## src/rtl/jtframe_test_inputs_if.sv

```systemverilog
// Player-input bundle between the video timing side and the
// scripted input generator.
interface jtframe_test_inputs_if;
   logic       LVBL;
   logic [6:0] game_joystick1;
   logic       button_1p;
   logic       coin_left;

   modport master (
      output LVBL,
      input  game_joystick1,
      input  button_1p,
      input  coin_left
   );

   modport slave (
      input  LVBL,
      output game_joystick1,
      output button_1p,
      output coin_left
   );
endinterface

```

## src/rtl/jtframe_test_inputs.sv

```systemverilog
// Scripted player inputs for TESTINPUTS builds: coin, 1P start,
// then a looping P1 joystick pattern, paced by LVBL frames.
module jtframe_test_inputs #(
   parameter int FRAME_W     = 16,
   parameter int COIN_FRAME  = 60,
   parameter int START_FRAME = 120,
   parameter int PULSE_LEN   = 4,
   parameter int PLAY_FRAME  = 180,
   parameter int HOLD        = 16
) (
   input  logic clk,
   input  logic rst,
   input  logic loop_rst,
   jtframe_test_inputs_if.slave io
);

   localparam int HW = (HOLD > 1) ? $clog2(HOLD) : 1;
   localparam int XW = FRAME_W + 1;

   localparam logic [XW-1:0] COIN_LO  = XW'(COIN_FRAME);
   localparam logic [XW-1:0] COIN_HI  = XW'(COIN_FRAME + PULSE_LEN);
   localparam logic [XW-1:0] START_LO = XW'(START_FRAME);
   localparam logic [XW-1:0] START_HI = XW'(START_FRAME + PULSE_LEN);
   localparam logic [XW-1:0] PLAY_AT  = XW'(PLAY_FRAME);
   localparam logic [HW-1:0] HOLD_M1  = HW'(HOLD - 1);

   logic               r_lvbl_l;
   logic [FRAME_W-1:0] r_frame;
   logic [HW-1:0]      r_hold;
   logic [2:0]         r_step;
   logic [6:0]         r_joy;
   logic               r_start;
   logic               r_coin;

   logic               w_rst;
   logic               w_tick;
   logic [XW-1:0]      w_fx;
   logic               w_play;
   logic               w_coin_on;
   logic               w_start_on;
   logic [6:0]         w_pat;

   assign w_rst      = rst | loop_rst;
   assign w_tick     = r_lvbl_l & ~io.LVBL;
   assign w_fx       = {1'b0, r_frame};
   assign w_play     = w_fx >= PLAY_AT;
   assign w_coin_on  = (w_fx >= COIN_LO) && (w_fx < COIN_HI);
   assign w_start_on = (w_fx >= START_LO) && (w_fx < START_HI);

   always_comb begin
      w_pat = 7'h00;
      unique case (r_step)
         3'd0: w_pat = 7'h00;
         3'd1: w_pat = 7'h08;
         3'd2: w_pat = 7'h01;
         3'd3: w_pat = 7'h04;
         3'd4: w_pat = 7'h02;
         3'd5: w_pat = 7'h10;
         3'd6: w_pat = 7'h18;
         3'd7: w_pat = 7'h20;
      endcase
   end

   // LVBL is tracked even in reset so a low LVBL at release is no edge
   always_ff @(posedge clk) begin
      r_lvbl_l <= io.LVBL;
   end

   always_ff @(posedge clk) begin
      if (w_rst) begin
         r_frame <= '0;
         r_hold  <= '0;
         r_step  <= 3'd0;
      end else if (w_tick) begin
         if (r_frame != '1) r_frame <= r_frame + 1'b1;
         if (w_play) begin
            if (r_hold == HOLD_M1) begin
               r_hold <= '0;
               r_step <= r_step + 3'd1;
            end else begin
               r_hold <= r_hold + 1'b1;
            end
         end
      end
   end

   always_ff @(posedge clk) begin
      if (w_rst) begin
         r_joy   <= 7'h7F;
         r_start <= 1'b1;
         r_coin  <= 1'b1;
      end else begin
         r_joy   <= w_play ? ~w_pat : 7'h7F;
         r_start <= ~w_start_on;
         r_coin  <= ~w_coin_on;
      end
   end

   assign io.game_joystick1 = r_joy;
   assign io.button_1p      = r_start;
   assign io.coin_left      = r_coin;

endmodule

```

## src/flat_wrapper.sv

```systemverilog
// flat-port wrapper written by rule: the top's interface ports become plain ports
module jtframe_test_inputs_flat 
#(
   parameter int FRAME_W     = 16,
   parameter int COIN_FRAME  = 60,
   parameter int START_FRAME = 120,
   parameter int PULSE_LEN   = 4,
   parameter int PLAY_FRAME  = 180,
   parameter int HOLD        = 16
)
  (clk, rst, loop_rst, io_LVBL, io_game_joystick1, io_button_1p, io_coin_left);
  jtframe_test_inputs_if io_i ();
  input  logic clk;
  input  logic rst;
  input  logic loop_rst;
  input wire logic [$bits(io_i.LVBL)-1:0] io_LVBL;
  output wire logic [$bits(io_i.game_joystick1)-1:0] io_game_joystick1;
  output wire logic [$bits(io_i.button_1p)-1:0] io_button_1p;
  output wire logic [$bits(io_i.coin_left)-1:0] io_coin_left;
  assign io_i.LVBL = io_LVBL;
  assign io_game_joystick1 = io_i.game_joystick1;
  assign io_button_1p = io_i.button_1p;
  assign io_coin_left = io_i.coin_left;
  jtframe_test_inputs #(.FRAME_W(FRAME_W), .COIN_FRAME(COIN_FRAME), .START_FRAME(START_FRAME), .PULSE_LEN(PULSE_LEN), .PLAY_FRAME(PLAY_FRAME), .HOLD(HOLD)) u_core (.clk(clk), .rst(rst), .loop_rst(loop_rst), .io(io_i));
endmodule
```

## config.mk

```make
export PLATFORM = asap7
export DESIGN_NAME = jtframe_test_inputs_flat
export DESIGN_NICKNAME = d
export VERILOG_FILES = /design/src/rtl/jtframe_test_inputs_if.sv /design/src/rtl/jtframe_test_inputs.sv /design/src/flat_wrapper.sv
export SDC_FILE = /design/constraint.sdc
export NUM_CORES = 1
export LEC_CHECK = 0
export BUFFER_PORTS_ARGS = -buffer_cell BUFx3_ASAP7_75t_R
export CAP_MARGIN = 10
export CORE_MARGIN = 1.5
export CORE_UTILIZATION = 34
export CORNER = BC
export DETAILED_ROUTE_END_ITERATION = 6
export MAX_ROUTING_LAYER = M5
export SYNTH_ARGS = -nofsm -noshare
export SYNTH_HDL_FRONTEND = slang
export SYNTH_SLANG_ARGS = --single-unit
```

## constraint.sdc

```tcl
# times in ps, capacitances in fF
create_clock -name clk -period 190 [get_ports clk]
set_input_delay 19 -clock clk [delete_from_list [all_inputs] [get_ports clk]]
set_output_delay 19 -clock clk [all_outputs]
set_load 5 [all_outputs]
```

* Yosys cells after proc, flatten, opt, wreduce, memory -nomap -nowiden *
Memories as Yosys holds them, arrays and structs flattened. A register that Yosys moved wholly into a read port is not among the register bits.
Index checks and enable logic that the tools add are counted.

operators by class
  add/subtract/negate cells = 3
  multiply operators = 0
  divide/modulo/power cells = 0
  magnitude comparators = 5
  equality and inequality tests = 2
  shift-type cells = 0
  muxes and demuxes = 3
  bitwise logic cells = 7
  reductions and logical operators = 6

operator list
  kind                                                   count
  < comparator 16 x 7 -> 1 bit (second input constant)   2
  adder 16 x 1 -> 16 bit (second input constant)         1
  >= comparator 16 x 6 -> 1 bit (second input constant)  1
  >= comparator 16 x 7 -> 1 bit (second input constant)  1
  >= comparator 16 x 8 -> 1 bit (second input constant)  1
  != test 16 bit (second input constant)                 1
  NOT 7 bit                                              1
  2-to-1 mux 3 bit                                       2
  adder 4 x 1 -> 4 bit (second input constant)           1
  equality test 4 bit (second input constant)            1
  2-to-1 mux 4 bit                                       1
  NOT 1 bit                                              4
  AND reduction 2 bit                                    2
  adder 3 x 1 -> 3 bit (second input constant)           1
  AND reduction 3 bit                                    1
  logical AND 1 bit                                      2
  OR reduction 2 bit                                     1
  bitwise AND 1 bit                                      1
  bitwise OR 1 bit                                       1

storage, ports and cells
  flip-flop bits (word level) = 33
  latch bits = 0
  bits in writable memories = 0
  bits in read-only memories = 48
  input port bits = 4
  output and inout port bits = 9
  logic and storage cells = 34
  memories kept = 1

memories
  memory            depth  bits a word  read ports  clocked after memory_dff  wr ports  line                       source
  (name not given)  8      6            1           1                         0         jtframe_test_inputs.sv:52  unique case (r_step)

* Depth between registers and ports, before layout *
Gate-level depths: netlist of the first run.

  depth in word-level cells = 5
  gate-level depth with buffers = 6
  depth with buffers taken out = 5

* Worst setup path after synthesis of the first run *
OpenSTA, ideal clock, no wires.

  path type = reg-to-reg
  start = reg u_core.r_frame[6]
  end = reg u_core.r_frame[4]
  arrival time = 185.9 ps
  slack = -11.1 ps
  stages on the path, launching flop included = 6
  period minus slack after synthesis = 201.1 ps
  cells stage by stage = DFFHQNx1 OR5x1 OR4x2 NAND2x2 OR3x2 AND3x2

between the ends
  cells in the longest elaborated chain, start to end = 2

RTL lines
  what                                  line                       source
  start, declared                       jtframe_test_inputs.sv:28  logic [FRAME_W-1:0] r_frame;
  start signal, assigned                jtframe_test_inputs.sv:75  if (r_frame != '1) r_frame <= r_frame + 1'b1;
  != test 16 bit                        jtframe_test_inputs.sv:75
  AND reduction 2 bit (no source line)  -

Every way passes these cells.
A chain may end at the register's enable or synchronous reset.

* Final worst setup path of the first run *
  start = reg u_core.r_frame[10]
  end = reg u_core.w_pat[3] (netlist name)

between the ends
  cells in the longest elaborated chain, start to end = 4

RTL lines
  what                                            line                       source
  >= comparator 16 x 8 -> 1 bit                   jtframe_test_inputs.sv:46  assign w_play = w_fx >= PLAY_AT;
  AND reduction 3 bit (no source line)            -
  2-to-1 mux 3 bit (no source line) (2 in a row)  -

Every way passes these cells.

==> impl_metrics.env, run 1 <==
export IMPL_diodes=0
export IMPL_routedWlPerCell_um=1.43
export IMPL_critPathKind="reg2reg"
export IMPL_start_util_pct=34.8
export IMPL_die_area_um2=133
export IMPL_hold_viol=0
export IMPL_crit_required_ps=222
export IMPL_synth_area_um2=24.8
export IMPL_crit_fanout=8
export IMPL_grt_pass1_vias=1487
export IMPL_ir_drop_mv=4.73
export IMPL_hpwl_um=292
export IMPL_relSlewSlack_pct=80.3
export IMPL_synthFlopType="DFFHQNx1"
export IMPL_ant_nets=0
export IMPL_port_buffers=11
export IMPL_ys_warn_count=1
export IMPL_io_pins=13
export IMPL_synthAdderAreaFrac_pct=0
export IMPL_drive_gt1_share_pct=36.4
export IMPL_dp_slack_ps=-8.99
export IMPL_clock_sinks=38
export IMPL_outcome="finished, final reports clean"
export IMPL_post_route_drc_count=0
export IMPL_cts_made_buffers=5
export IMPL_routed_wl_um=402
export IMPL_grt_pass1_wl_um=678
export IMPL_final_cell_mix="36 x DFFHQNx1, 35 x BUFx3, 21 x INVx1"
export IMPL_timing_rr_end="u_core.w_pat[3]"
export IMPL_finClkSkew_ps=3.51
export IMPL_ys_types=34
export IMPL_synth_nets=187
export IMPL_synth_xor_area_share_pct=6.17
export IMPL_synth_compound_area_share_pct=12.7
export IMPL_worstMarginPinSlew_ps=63.1
export IMPL_finalMaxSlewViolations=0
export IMPL_clock_latency_ps=40
export IMPL_setup_viol=0
export IMPL_globalRouteOverflowTotal=0
export IMPL_routabilityCongestion=0.536
export IMPL_hp_class="in2reg"
export IMPL_firstDrtPassIters=2
export IMPL_root_buffer="BUFx2"
export IMPL_ys_ff_latch=38
export IMPL_num_fill_cells=347
export IMPL_die_h_um=11.5
export IMPL_syn_inst=183
export IMPL_p_leak_nw=21.4
export IMPL_max_freq_ghz=5.38
export IMPL_power_density_nw_per_um2=19800
export IMPL_clk_pin_slew_ps=29
export IMPL_vias_per_cell=5.67
export IMPL_crit_end="u_core.w_pat[3]"
export IMPL_worst_r2r_path_depth=6
export IMPL_initialDrtViolationCount=18
export IMPL_synth_comb_area_leader="simple AND/OR/NAND/NOR gates"
export IMPL_cts_max_path_buffers=2
export IMPL_grt_setup_unrepaired="yes"
export IMPL_end_kind="flop"
export IMPL_finalCriticalPeriod_ps=186
export IMPL_finalNonFillerCells=282
export IMPL_fin_ws_ps=4.13
export IMPL_synthArstFlopShare_pct=0
export IMPL_grt_max_degree=14
export IMPL_core_area_um2=71.4
export IMPL_track_usage_pct=5.01
export IMPL_core_rowCount=31
export IMPL_dieWidth_um=11.5
export IMPL_via_count=1600
export IMPL_tritoncts="built"
export IMPL_startpoint_type="flop"
export IMPL_timing_critical_path_arrival_ps=218
export IMPL_dp_cells=266
export IMPL_mostFrequentLayoutCell="DFFHQNx1"
export IMPL_critPathLaunch="u_core.r_frame[10]"
export IMPL_synth_simple_area_share_pct=29.9
export IMPL_cap_viol_max_count=0
export IMPL_post_route_period_util_pct=97.8
export IMPL_fin_nets=223
export IMPL_r2r_start="u_core.r_frame[10]"
export IMPL_htreeDepth=2
export IMPL_areaGrowthSynthToFinish_pct=23.2
export IMPL_ys_seq_area_share_pct=44.6
export IMPL_synth_avg_cell_area_um2=0.136
export IMPL_reg2reg_slack_ps=4
registers in the layout (all words and copies together), names as in the netlist:
register / flops
u_core.r_frame: 16
u_core.io.game_joystick1: 6
u_core.w_pat: 6
u_core.r_hold: 4
u_core.r_step: 3
u_core.io.button_1p: 1
u_core.io.coin_left: 1
u_core.r_lvbl_l: 1
critical path, cell delays in order (launching register included):
cell      delay (ps)
DFFHQNx1          43
BUFx3             18
AND4x1            25
AND2x2            20
AO21x2            24
AND4x1            25
OA31x2            22
layout make-up:
cell class | instances | area, um2 | area share, %
multi-input cells | 115 | 12.2 | 39.8
clock inverters | 1 | 0.0729 | 0.238
flip-flops and latches | 38 | 11.1 | 36.3
tie cells | 1 | 0.0437 | 0.143
inverters | 21 | 0.919 | 3.00
repair buffers | 37 | 3.21 | 10.5
well taps | 62 | 1.81 | 5.91
clock buffers | 7 | 1.24 | 4.05
through the flow:
| step | area [um2] | power (W) | utilization (%) | hold WS [ps] | TNS [ps] |
|---|---|---|---|---|---|
| final | 30.6 | 0.000605 | 42.8 | 2.73 | 0 |
| after global routing | 30.6 | 0.000618 | 42.8 | 1.18 | -2.98 |
| after floorplan | 24.9 | 0.000323 | - | 9.80 | -33.1 |
| after global placement | 28.5 | 0.000326 | 40.0 | 23.3 | -13.5 |
| after detailed placement | 28.5 | 0.000326 | 40.0 | 23.2 | -25.1 |
| after CTS | 30.3 | 0.000608 | 42.4 | 1.66 | 0 |
what timing repair did:
item / 4_1_cts / 5_1_grt
setup endpoints to repair: 4 / 3
gates resized for setup: 1 / 1
hold buffers: 2 / 0
setup buffers: 3 / 3
gates cloned: 0 / 0
pin swaps: 3 / 4
hold endpoints to repair: 1 / 0
worst min-delay path by stage:
stage	end	startpoint	depth (start not counted)	slack, ps
floorplan	u_core.r_lvbl_l	io_LVBL	0	10
global placement	u_core.r_lvbl_l	io_LVBL	1	23
detailed placement	u_core.r_lvbl_l	io_LVBL	1	23
CTS	u_core.r_lvbl_l	io_LVBL	3	2
global route	u_core.r_lvbl_l	io_LVBL	3	1
finish	u_core.r_lvbl_l	io_LVBL	3	3
power by group:
| part | leakage (nW) | total, W | internal (W) | switching (W) |
|---|---|---|---|---|
| logic | 14.2 | 0.0000144 | 0.00000523 | 0.00000920 |
| registers | 6.02 | 0.000300 | 0.000300 | 0.000000695 |
| clock network | 1.18 | 0.000291 | 0.000179 | 0.000112 |
cells in the mapped netlist, types with 2 or more instances:
cell | n | area, um2
AO21x1 | 7 | 0.612
OAI21x1 | 7 | 0.816
XNOR2x1 | 5 | 0.875
OR4x1 | 5 | 0.510
XNOR2x2 | 2 | 0.321
OR5x1 | 4 | 0.467
INVx1 | 21 | 0.919
OR2x2 | 3 | 0.262
OA211x2 | 3 | 0.350
AND4x1 | 8 | 0.816
DFFHQNx1 | 38 | 11.1
AND3x1 | 14 | 1.22
OA21x2 | 4 | 0.408
NAND2x1 | 4 | 0.350
BUFx2 | 6 | 0.437
OR3x1 | 17 | 1.49
AND2x2 | 11 | 0.962
NOR2x1 | 7 | 0.612
AOI21x1 | 2 | 0.233
cell families after synthesis:
family	after synthesis
buffers and inverters	29
flip-flops	38
other	1
AND/OR/NAND/NOR	79
XOR/XNOR	9
AO/OA/AOI/OAI	27
per-layer routing:
layer  wire [um]  part of all wire, %  global-route usage, %  vias to the layer above
M3           186                   46                   7.02                       52
M5            12                  3.0                   1.59                        0
M6             0                    0                      -                        0
M2           183                   46                   9.04                      846
M1             -                    -                      -                      692
M4            19                  4.7                   1.21                       10
M7             0                    0                      -                        -
No activity file was read; power rests on OpenSTA's default activity.
==> inputs of run 2 (changes only) <==
--- a/config.mk
+++ b/config.mk
@@ -11,7 +11,10 @@
 export CORE_UTILIZATION = 34
 export CORNER = BC
 export DETAILED_ROUTE_END_ITERATION = 6
+export GPL_TIMING_DRIVEN = 1
 export MAX_ROUTING_LAYER = M5
+export SETUP_SLACK_MARGIN = 30.0
+export SLEW_MARGIN = 10
 export SYNTH_ARGS = -nofsm -noshare
 export SYNTH_HDL_FRONTEND = slang
 export SYNTH_SLANG_ARGS = --single-unit
==> impl_metrics.env, run 2 (same netlist as run 1, synthesis figures left out) <==
export IMPL_routed_wl_um=389
export IMPL_post_route_drc_count=0
export IMPL_hold_viol=0
export IMPL_relSlewSlack_pct=84.3
export IMPL_grt_pass1_wl_um=661
export IMPL_largest_register="u_core.r_frame"
export IMPL_crit_path_top_delay_cell="DFFHQNx2"
export IMPL_power_density_nw_per_um2=19200
export IMPL_finalMaxSlewViolations=0
export IMPL_grt_setup_unrepaired="yes"
export IMPL_final_cell_mix="37 x BUFx3, 35 x DFFHQNx1, 20 x INVx1"
export IMPL_crit_fanout=7
export IMPL_globalRouteOverflowTotal=0
export IMPL_hpwl_um=293
export IMPL_root_buffer="BUFx2"
export IMPL_finalCriticalPeriod_ps=186
export IMPL_clock_sinks=38
export IMPL_cap_viol_max_count=0
export IMPL_clk_pin_slew_ps=29
export IMPL_initialDrtViolationCount=35
export IMPL_crit_path_cell_trace="OR5x1, OR4x2, NAND2x2, OR3x2, AND3x2"
export IMPL_setup_viol=0
export IMPL_io_pins=13
export IMPL_mostFrequentLayoutCell="BUFx3"
export IMPL_ant_nets=0
export IMPL_routedWlPerCell_um=1.35
export IMPL_path_buf_inv=0
export IMPL_p_leak_nw=23.1
export IMPL_outcome="finished, final reports clean"
export IMPL_grt_pass1_vias=1533
export IMPL_cts_made_buffers=5
export IMPL_fin_tns_setup_ps=0
export IMPL_die_h_um=11.5
export IMPL_end_kind="flop"
export IMPL_final_core_util_pct=44.2
export IMPL_hp_class="in2reg"
export IMPL_core_area_um2=71.4
export IMPL_areaGrowthSynthToFinish_pct=27.2
export IMPL_largest_reg_flops=16
export IMPL_post_route_period_util_pct=97.6
export IMPL_diodes=0
export IMPL_start_util_pct=34.8
export IMPL_worstMarginPinSlew_ps=50.1
export IMPL_max_freq_ghz=5.39
export IMPL_dp_slack_ps=-9.06
export IMPL_port_buffers=11
export IMPL_core_rowCount=31
export IMPL_track_usage_pct=4.83
export IMPL_routabilityCongestion=0.521
export IMPL_wl_m3_um=194
export IMPL_dp_cells=269
export IMPL_vias_per_cell=5.78
export IMPL_drt_m2_wl_um=159
export IMPL_fin_ws_ps=4.47
export IMPL_ir_drop_mv=5.54
export IMPL_grt_max_degree=14
export IMPL_firstDrtPassIters=2
export IMPL_finClkSkew_ps=3.32
export IMPL_startpoint_type="flop"
export IMPL_drive_gt1_share_pct=40.3
export IMPL_via_count=1665
export IMPL_max_stage_delay_ps=46
export IMPL_wl_m4_um=21
export IMPL_critPathKind="reg2reg"
export IMPL_timing_critical_path_arrival_ps=221
export IMPL_htreeDepth=2
export IMPL_crit_family="simple AND/OR/NAND/NOR gates"
export IMPL_crit_required_ps=225
export IMPL_clock_latency_ps=40
export IMPL_tritoncts="built"
export IMPL_dieWidth_um=11.5
export IMPL_total_power_w=0.000607
export IMPL_finalNonFillerCells=288
export IMPL_die_area_um2=133
export IMPL_cts_max_path_buffers=2
export IMPL_fin_nets=229
==> run 2: changes by cell type in the layout (fill, tap and decap cells not counted), moves of 2 or more <==
cell    previous run  this run
AND2x4             0         2
AO21x2             1         3
BUFx6f             0         4
AO21x1             7         5
BUFx3             35        37
AND2x2            11         9
==> run 2: final timing paths <==
kind,from,to,slack [ps],cells after the start
setup / recovery,u_core.r_frame[4],u_core.r_frame[4],4,5
hold reg to reg,u_core.w_pat[1],u_core.io.game_joystick1[1],39,1
hold / removal,io_LVBL,u_core.r_lvbl_l,4,3
setup reg to reg,u_core.r_frame[4],u_core.r_frame[4],4,5
==> run 2: layout make-up <==
| class | instances | area (um2) |
|---|---|---|
| Fill cell | 353 | 39.8 |
| Multi-Input combinational cell | 115 | 12.4 |
| Sequential cell | 38 | 11.1 |
| Timing Repair Buffer | 43 | 3.97 |
| Tap cell | 62 | 1.81 |
| Clock buffer | 7 | 1.24 |
| Inverter | 21 | 0.933 |
| Clock inverter | 1 | 0.0729 |
| Tie cell | 1 | 0.0437 |
==> run 2: power breakdown <==
| group | total (W) | leakage, nW | switching (W) | internal (W) |
|---|---|---|---|---|
| Sequential | 0.000300 | 6.06 | 0.000000743 | 0.000300 |
| Clock | 0.000292 | 1.18 | 0.000113 | 0.000179 |
| Combinational | 0.0000153 | 15.9 | 0.00000951 | 0.00000573 |
| Total | 0.000607 | 23.1 | 0.000123 | 0.000484 |
==> run 2: stage by stage <==
stage	hold slack (ps)	cell area (um2)
final	4.15	31.6
after global routing	2.33	31.6
after CTS	3.16	31.2
after detailed placement	23.4	28.9
after global placement	23.4	28.9
after floorplan	9.80	25.0
==> run 2: metal layers <==
layer,track usage (%),share of wire (%),vias up
M7,-,0,-
M6,-,0,0
M5,1.49,3.6,0
M4,1.09,5.4,12
M3,7.35,50,55
M2,8.14,41,898
M1,-,-,700
==> run 2: tightest hold or removal path: cells and delay by family <==
| kind | cells | cell delay, ps |
|---|---|---|
| buffers and inverters | 3 | 38 |
==> run 2: timing repair <==
item / in CTS / in global routing
pin swaps: 22 / 10
setup buffers: 6 / 3
hold buffers: 2 / 0
endpoints found under the hold margin: 1 / 0
gates resized for setup: 7 / 3
endpoints found under the setup margin: 29 / 37
==> inputs of run 3 (changes only) <==
--- a/config.mk
+++ b/config.mk
@@ -12,7 +12,7 @@
 export CORNER = BC
 export DETAILED_ROUTE_END_ITERATION = 6
 export GPL_TIMING_DRIVEN = 1
-export MAX_ROUTING_LAYER = M5
+export PLACE_DENSITY = 0.53
 export SETUP_SLACK_MARGIN = 30.0
 export SLEW_MARGIN = 10
 export SYNTH_ARGS = -nofsm -noshare
==> constraint.sdc (replaced) <==
# times in ps, capacitances in fF
create_clock -name clk -period 195 [get_ports clk]
set_input_delay 19.5 -clock clk [delete_from_list [all_inputs] [get_ports clk]]
set_output_delay 19.5 -clock clk [all_outputs]
set_load 5 [all_outputs]
==> impl_metrics.env, run 3 (same netlist as run 1, synthesis figures left out) <==
export IMPL_cap_viol_max_count=0
export IMPL_routedWlPerCell_um=1.49
export IMPL_tritoncts="built"
export IMPL_track_usage_pct=4.26
export IMPL_mostFrequentLayoutCell="BUFx3"
export IMPL_m4_usage_pct=1.51
export IMPL_largest_reg_flops=16
export IMPL_power_density_nw_per_um2=14800
export IMPL_max_freq_ghz=5.36
export IMPL_cts_max_path_buffers=2
export IMPL_path_buf_inv=2
export IMPL_dieWidth_um=11.5
export IMPL_reg2reg_slack_ps=8
export IMPL_switchingPower_w=0.000119
export IMPL_grt_max_degree=18
export IMPL_start_util_pct=34.8
export IMPL_p_int_w=0.000343
export IMPL_core_area_um2=71.4
export IMPL_top_usage_layer="M3"
export IMPL_relSlewSlack_pct=73.8
export IMPL_crit_path_cell_trace="OR5x1, OR4x2, BUFx3, INVx2, OR3x1, AND3x1"
export IMPL_port_buffers=11
export IMPL_post_route_drc_count=0
export IMPL_crit_fanout=7
export IMPL_globalRouteOverflowTotal=0
export IMPL_drive_gt1_share_pct=41.4
export IMPL_crit_required_ps=226
export IMPL_worst_path_stages=6
export IMPL_clock_latency_ps=40
export IMPL_finalMaxSlewViolations=0
export IMPL_fin_nets=235
export IMPL_final_cell_mix="46 x BUFx3, 36 x DFFHQNx1, 20 x INVx1"
export IMPL_final_core_util_pct=43.7
export IMPL_whs_endpoint="u_core.r_lvbl_l"
export IMPL_finalCriticalPeriod_ps=187
export IMPL_register_area_um2=11.1
export IMPL_crit_path_top_delay_cell="OR4x2"
export IMPL_num_fill_cells=346
export IMPL_p_leak_nw=22.8
export IMPL_ant_nets=0
export IMPL_finClkSkew_ps=3.59
export IMPL_setup_viol=0
export IMPL_routabilityCongestion=0.492
export IMPL_vias_per_cell=5.87
export IMPL_hold_path_depth=3
export IMPL_die_h_um=11.5
export IMPL_diodes=0
export IMPL_hp_class="in2reg"
export IMPL_core_rowCount=31
export IMPL_clk_pin_slew_ps=29
export IMPL_timing_rr_end="u_core.r_frame[0]"
export IMPL_largest_register="u_core.r_frame"
export IMPL_worstMarginPinSlew_ps=83.9
export IMPL_grt_pass1_wl_um=751
export IMPL_pwr_share_comb_pct=3.2
export IMPL_max_stage_delay_ps=43
export IMPL_place_area_um2=28.5
export IMPL_crit_family="simple AND/OR/NAND/NOR gates"
export IMPL_ir_drop_mv=3.71
export IMPL_grt_setup_unrepaired="yes"
export IMPL_end_kind="flop"
export IMPL_worst_r2r_path_depth=6
export IMPL_post_route_period_util_pct=95.7
export IMPL_outcome="finished, final reports clean"
export IMPL_cts_made_buffers=5
export IMPL_layout_cell_area_non_filler_um2=31.2
export IMPL_die_area_um2=133
export IMPL_grt_pass1_vias=1726
export IMPL_htreeDepth=2
export IMPL_via_count=1726
export IMPL_hpwl_um=322
export IMPL_min_delay_start="io_LVBL"
export IMPL_timing_critical_path_arrival_ps=218
export IMPL_root_buffer="BUFx2"
export IMPL_r2r_start="u_core.r_frame[8]"
export IMPL_critPathKind="reg2reg"
export IMPL_clock_sinks=38
export IMPL_seqPwrFrac_pct=63.2
export IMPL_multi_input_area_um2=12.4
export IMPL_routed_wl_um=439
export IMPL_total_power_w=0.000462
export IMPL_startpoint_type="flop"
export IMPL_clkPwrFrac_pct=33.5
export IMPL_areaGrowthSynthToFinish_pct=25.7
export IMPL_grt_use_m2_pct=8.42
export IMPL_hold_viol=0
export IMPL_use_m3_pct=9.16
export IMPL_firstDrtPassIters=3
export IMPL_swShare_pct=25.8
export IMPL_initialDrtViolationCount=24
export IMPL_io_pins=13
==> run 3: cell types whose count changed in the layout (fill, tap and decap cells not counted) <==
| cell | before | now |
|---|---|---|
| BUFx3 | 37 | 46 |
| BUFx24 | 2 | 0 |
| INVx3 | 1 | 2 |
| INVx5 | 0 | 1 |
| BUFx6f | 4 | 1 |
| DFFHQNx1 | 35 | 36 |
| DFFHQNx2 | 3 | 2 |
==> run 3: worst register-to-register path, stage delays in order, from the launching register on <==
cell and delay [ps]:
DFFHQNx1 43, OR5x1 38, OR4x2 43, BUFx3 20, INVx2 6, OR3x1 10, AND3x1 18
==> run 3: worst max-delay path by stage <==
stage                            from                end  slack, ps
finish              u_core.r_frame[8]  u_core.r_frame[0]          8
global route        u_core.r_frame[6]  u_core.r_frame[4]          3
CTS                 u_core.r_frame[6]  u_core.r_frame[4]          9
detailed placement  u_core.r_frame[8]  u_core.r_frame[4]          3
global placement    u_core.r_frame[6]  u_core.r_frame[4]          6
floorplan           u_core.r_frame[6]  u_core.r_frame[4]         -5
==> run 3: area by class of cell <==
class,instances,share of cell area [%]
inverter,21,2.99
multi-input combinational,115,39.7
clock buffer,5,1.17
tap,62,5.79
timing repair buffer,49,13.8
sequential,38,35.6
clock inverter,3,0.794
tie,1,0.140
==> run 3: power by group through the flow <==
stage / clock network, W / logic [W] / registers [W]
after CTS: 0.000158 / 0.0000151 / 0.000292
final: 0.000155 / 0.0000150 / 0.000292
after global placement: 0 / 0.0000132 / 0.000305
after floorplan: 0 / 0.0000101 / 0.000305
after detailed placement: 0 / 0.0000133 / 0.000305
after global routing: 0.000168 / 0.0000158 / 0.000293
==> run 3: metrics by stage <==
stage	hold slack, ps	setup WS, ps	TNS [ps]	cells
finish	3.48	8.37	0	294
CTS	2.80	8.64	0	292
floorplan	10.3	-4.94	-9.44	183
global route	2.02	3.04	0	294
detailed placement	24.0	2.80	0	265
global placement	24.0	6.47	0	265
==> run 3: metal layers <==
layer	up-vias	routed length, um
M7	-	0
M6	0	0
M5	0	12
M4	12	26
M3	69	232
M2	929	167
M1	716	-
==> run 3: what timing repair did <==
item,CTS,global route
endpoints found under the hold margin,1,0
setup buffers,17,2
hold buffers,2,0
gates resized for setup,5,2
endpoints found under the setup margin,28,28
pin swaps,22,10
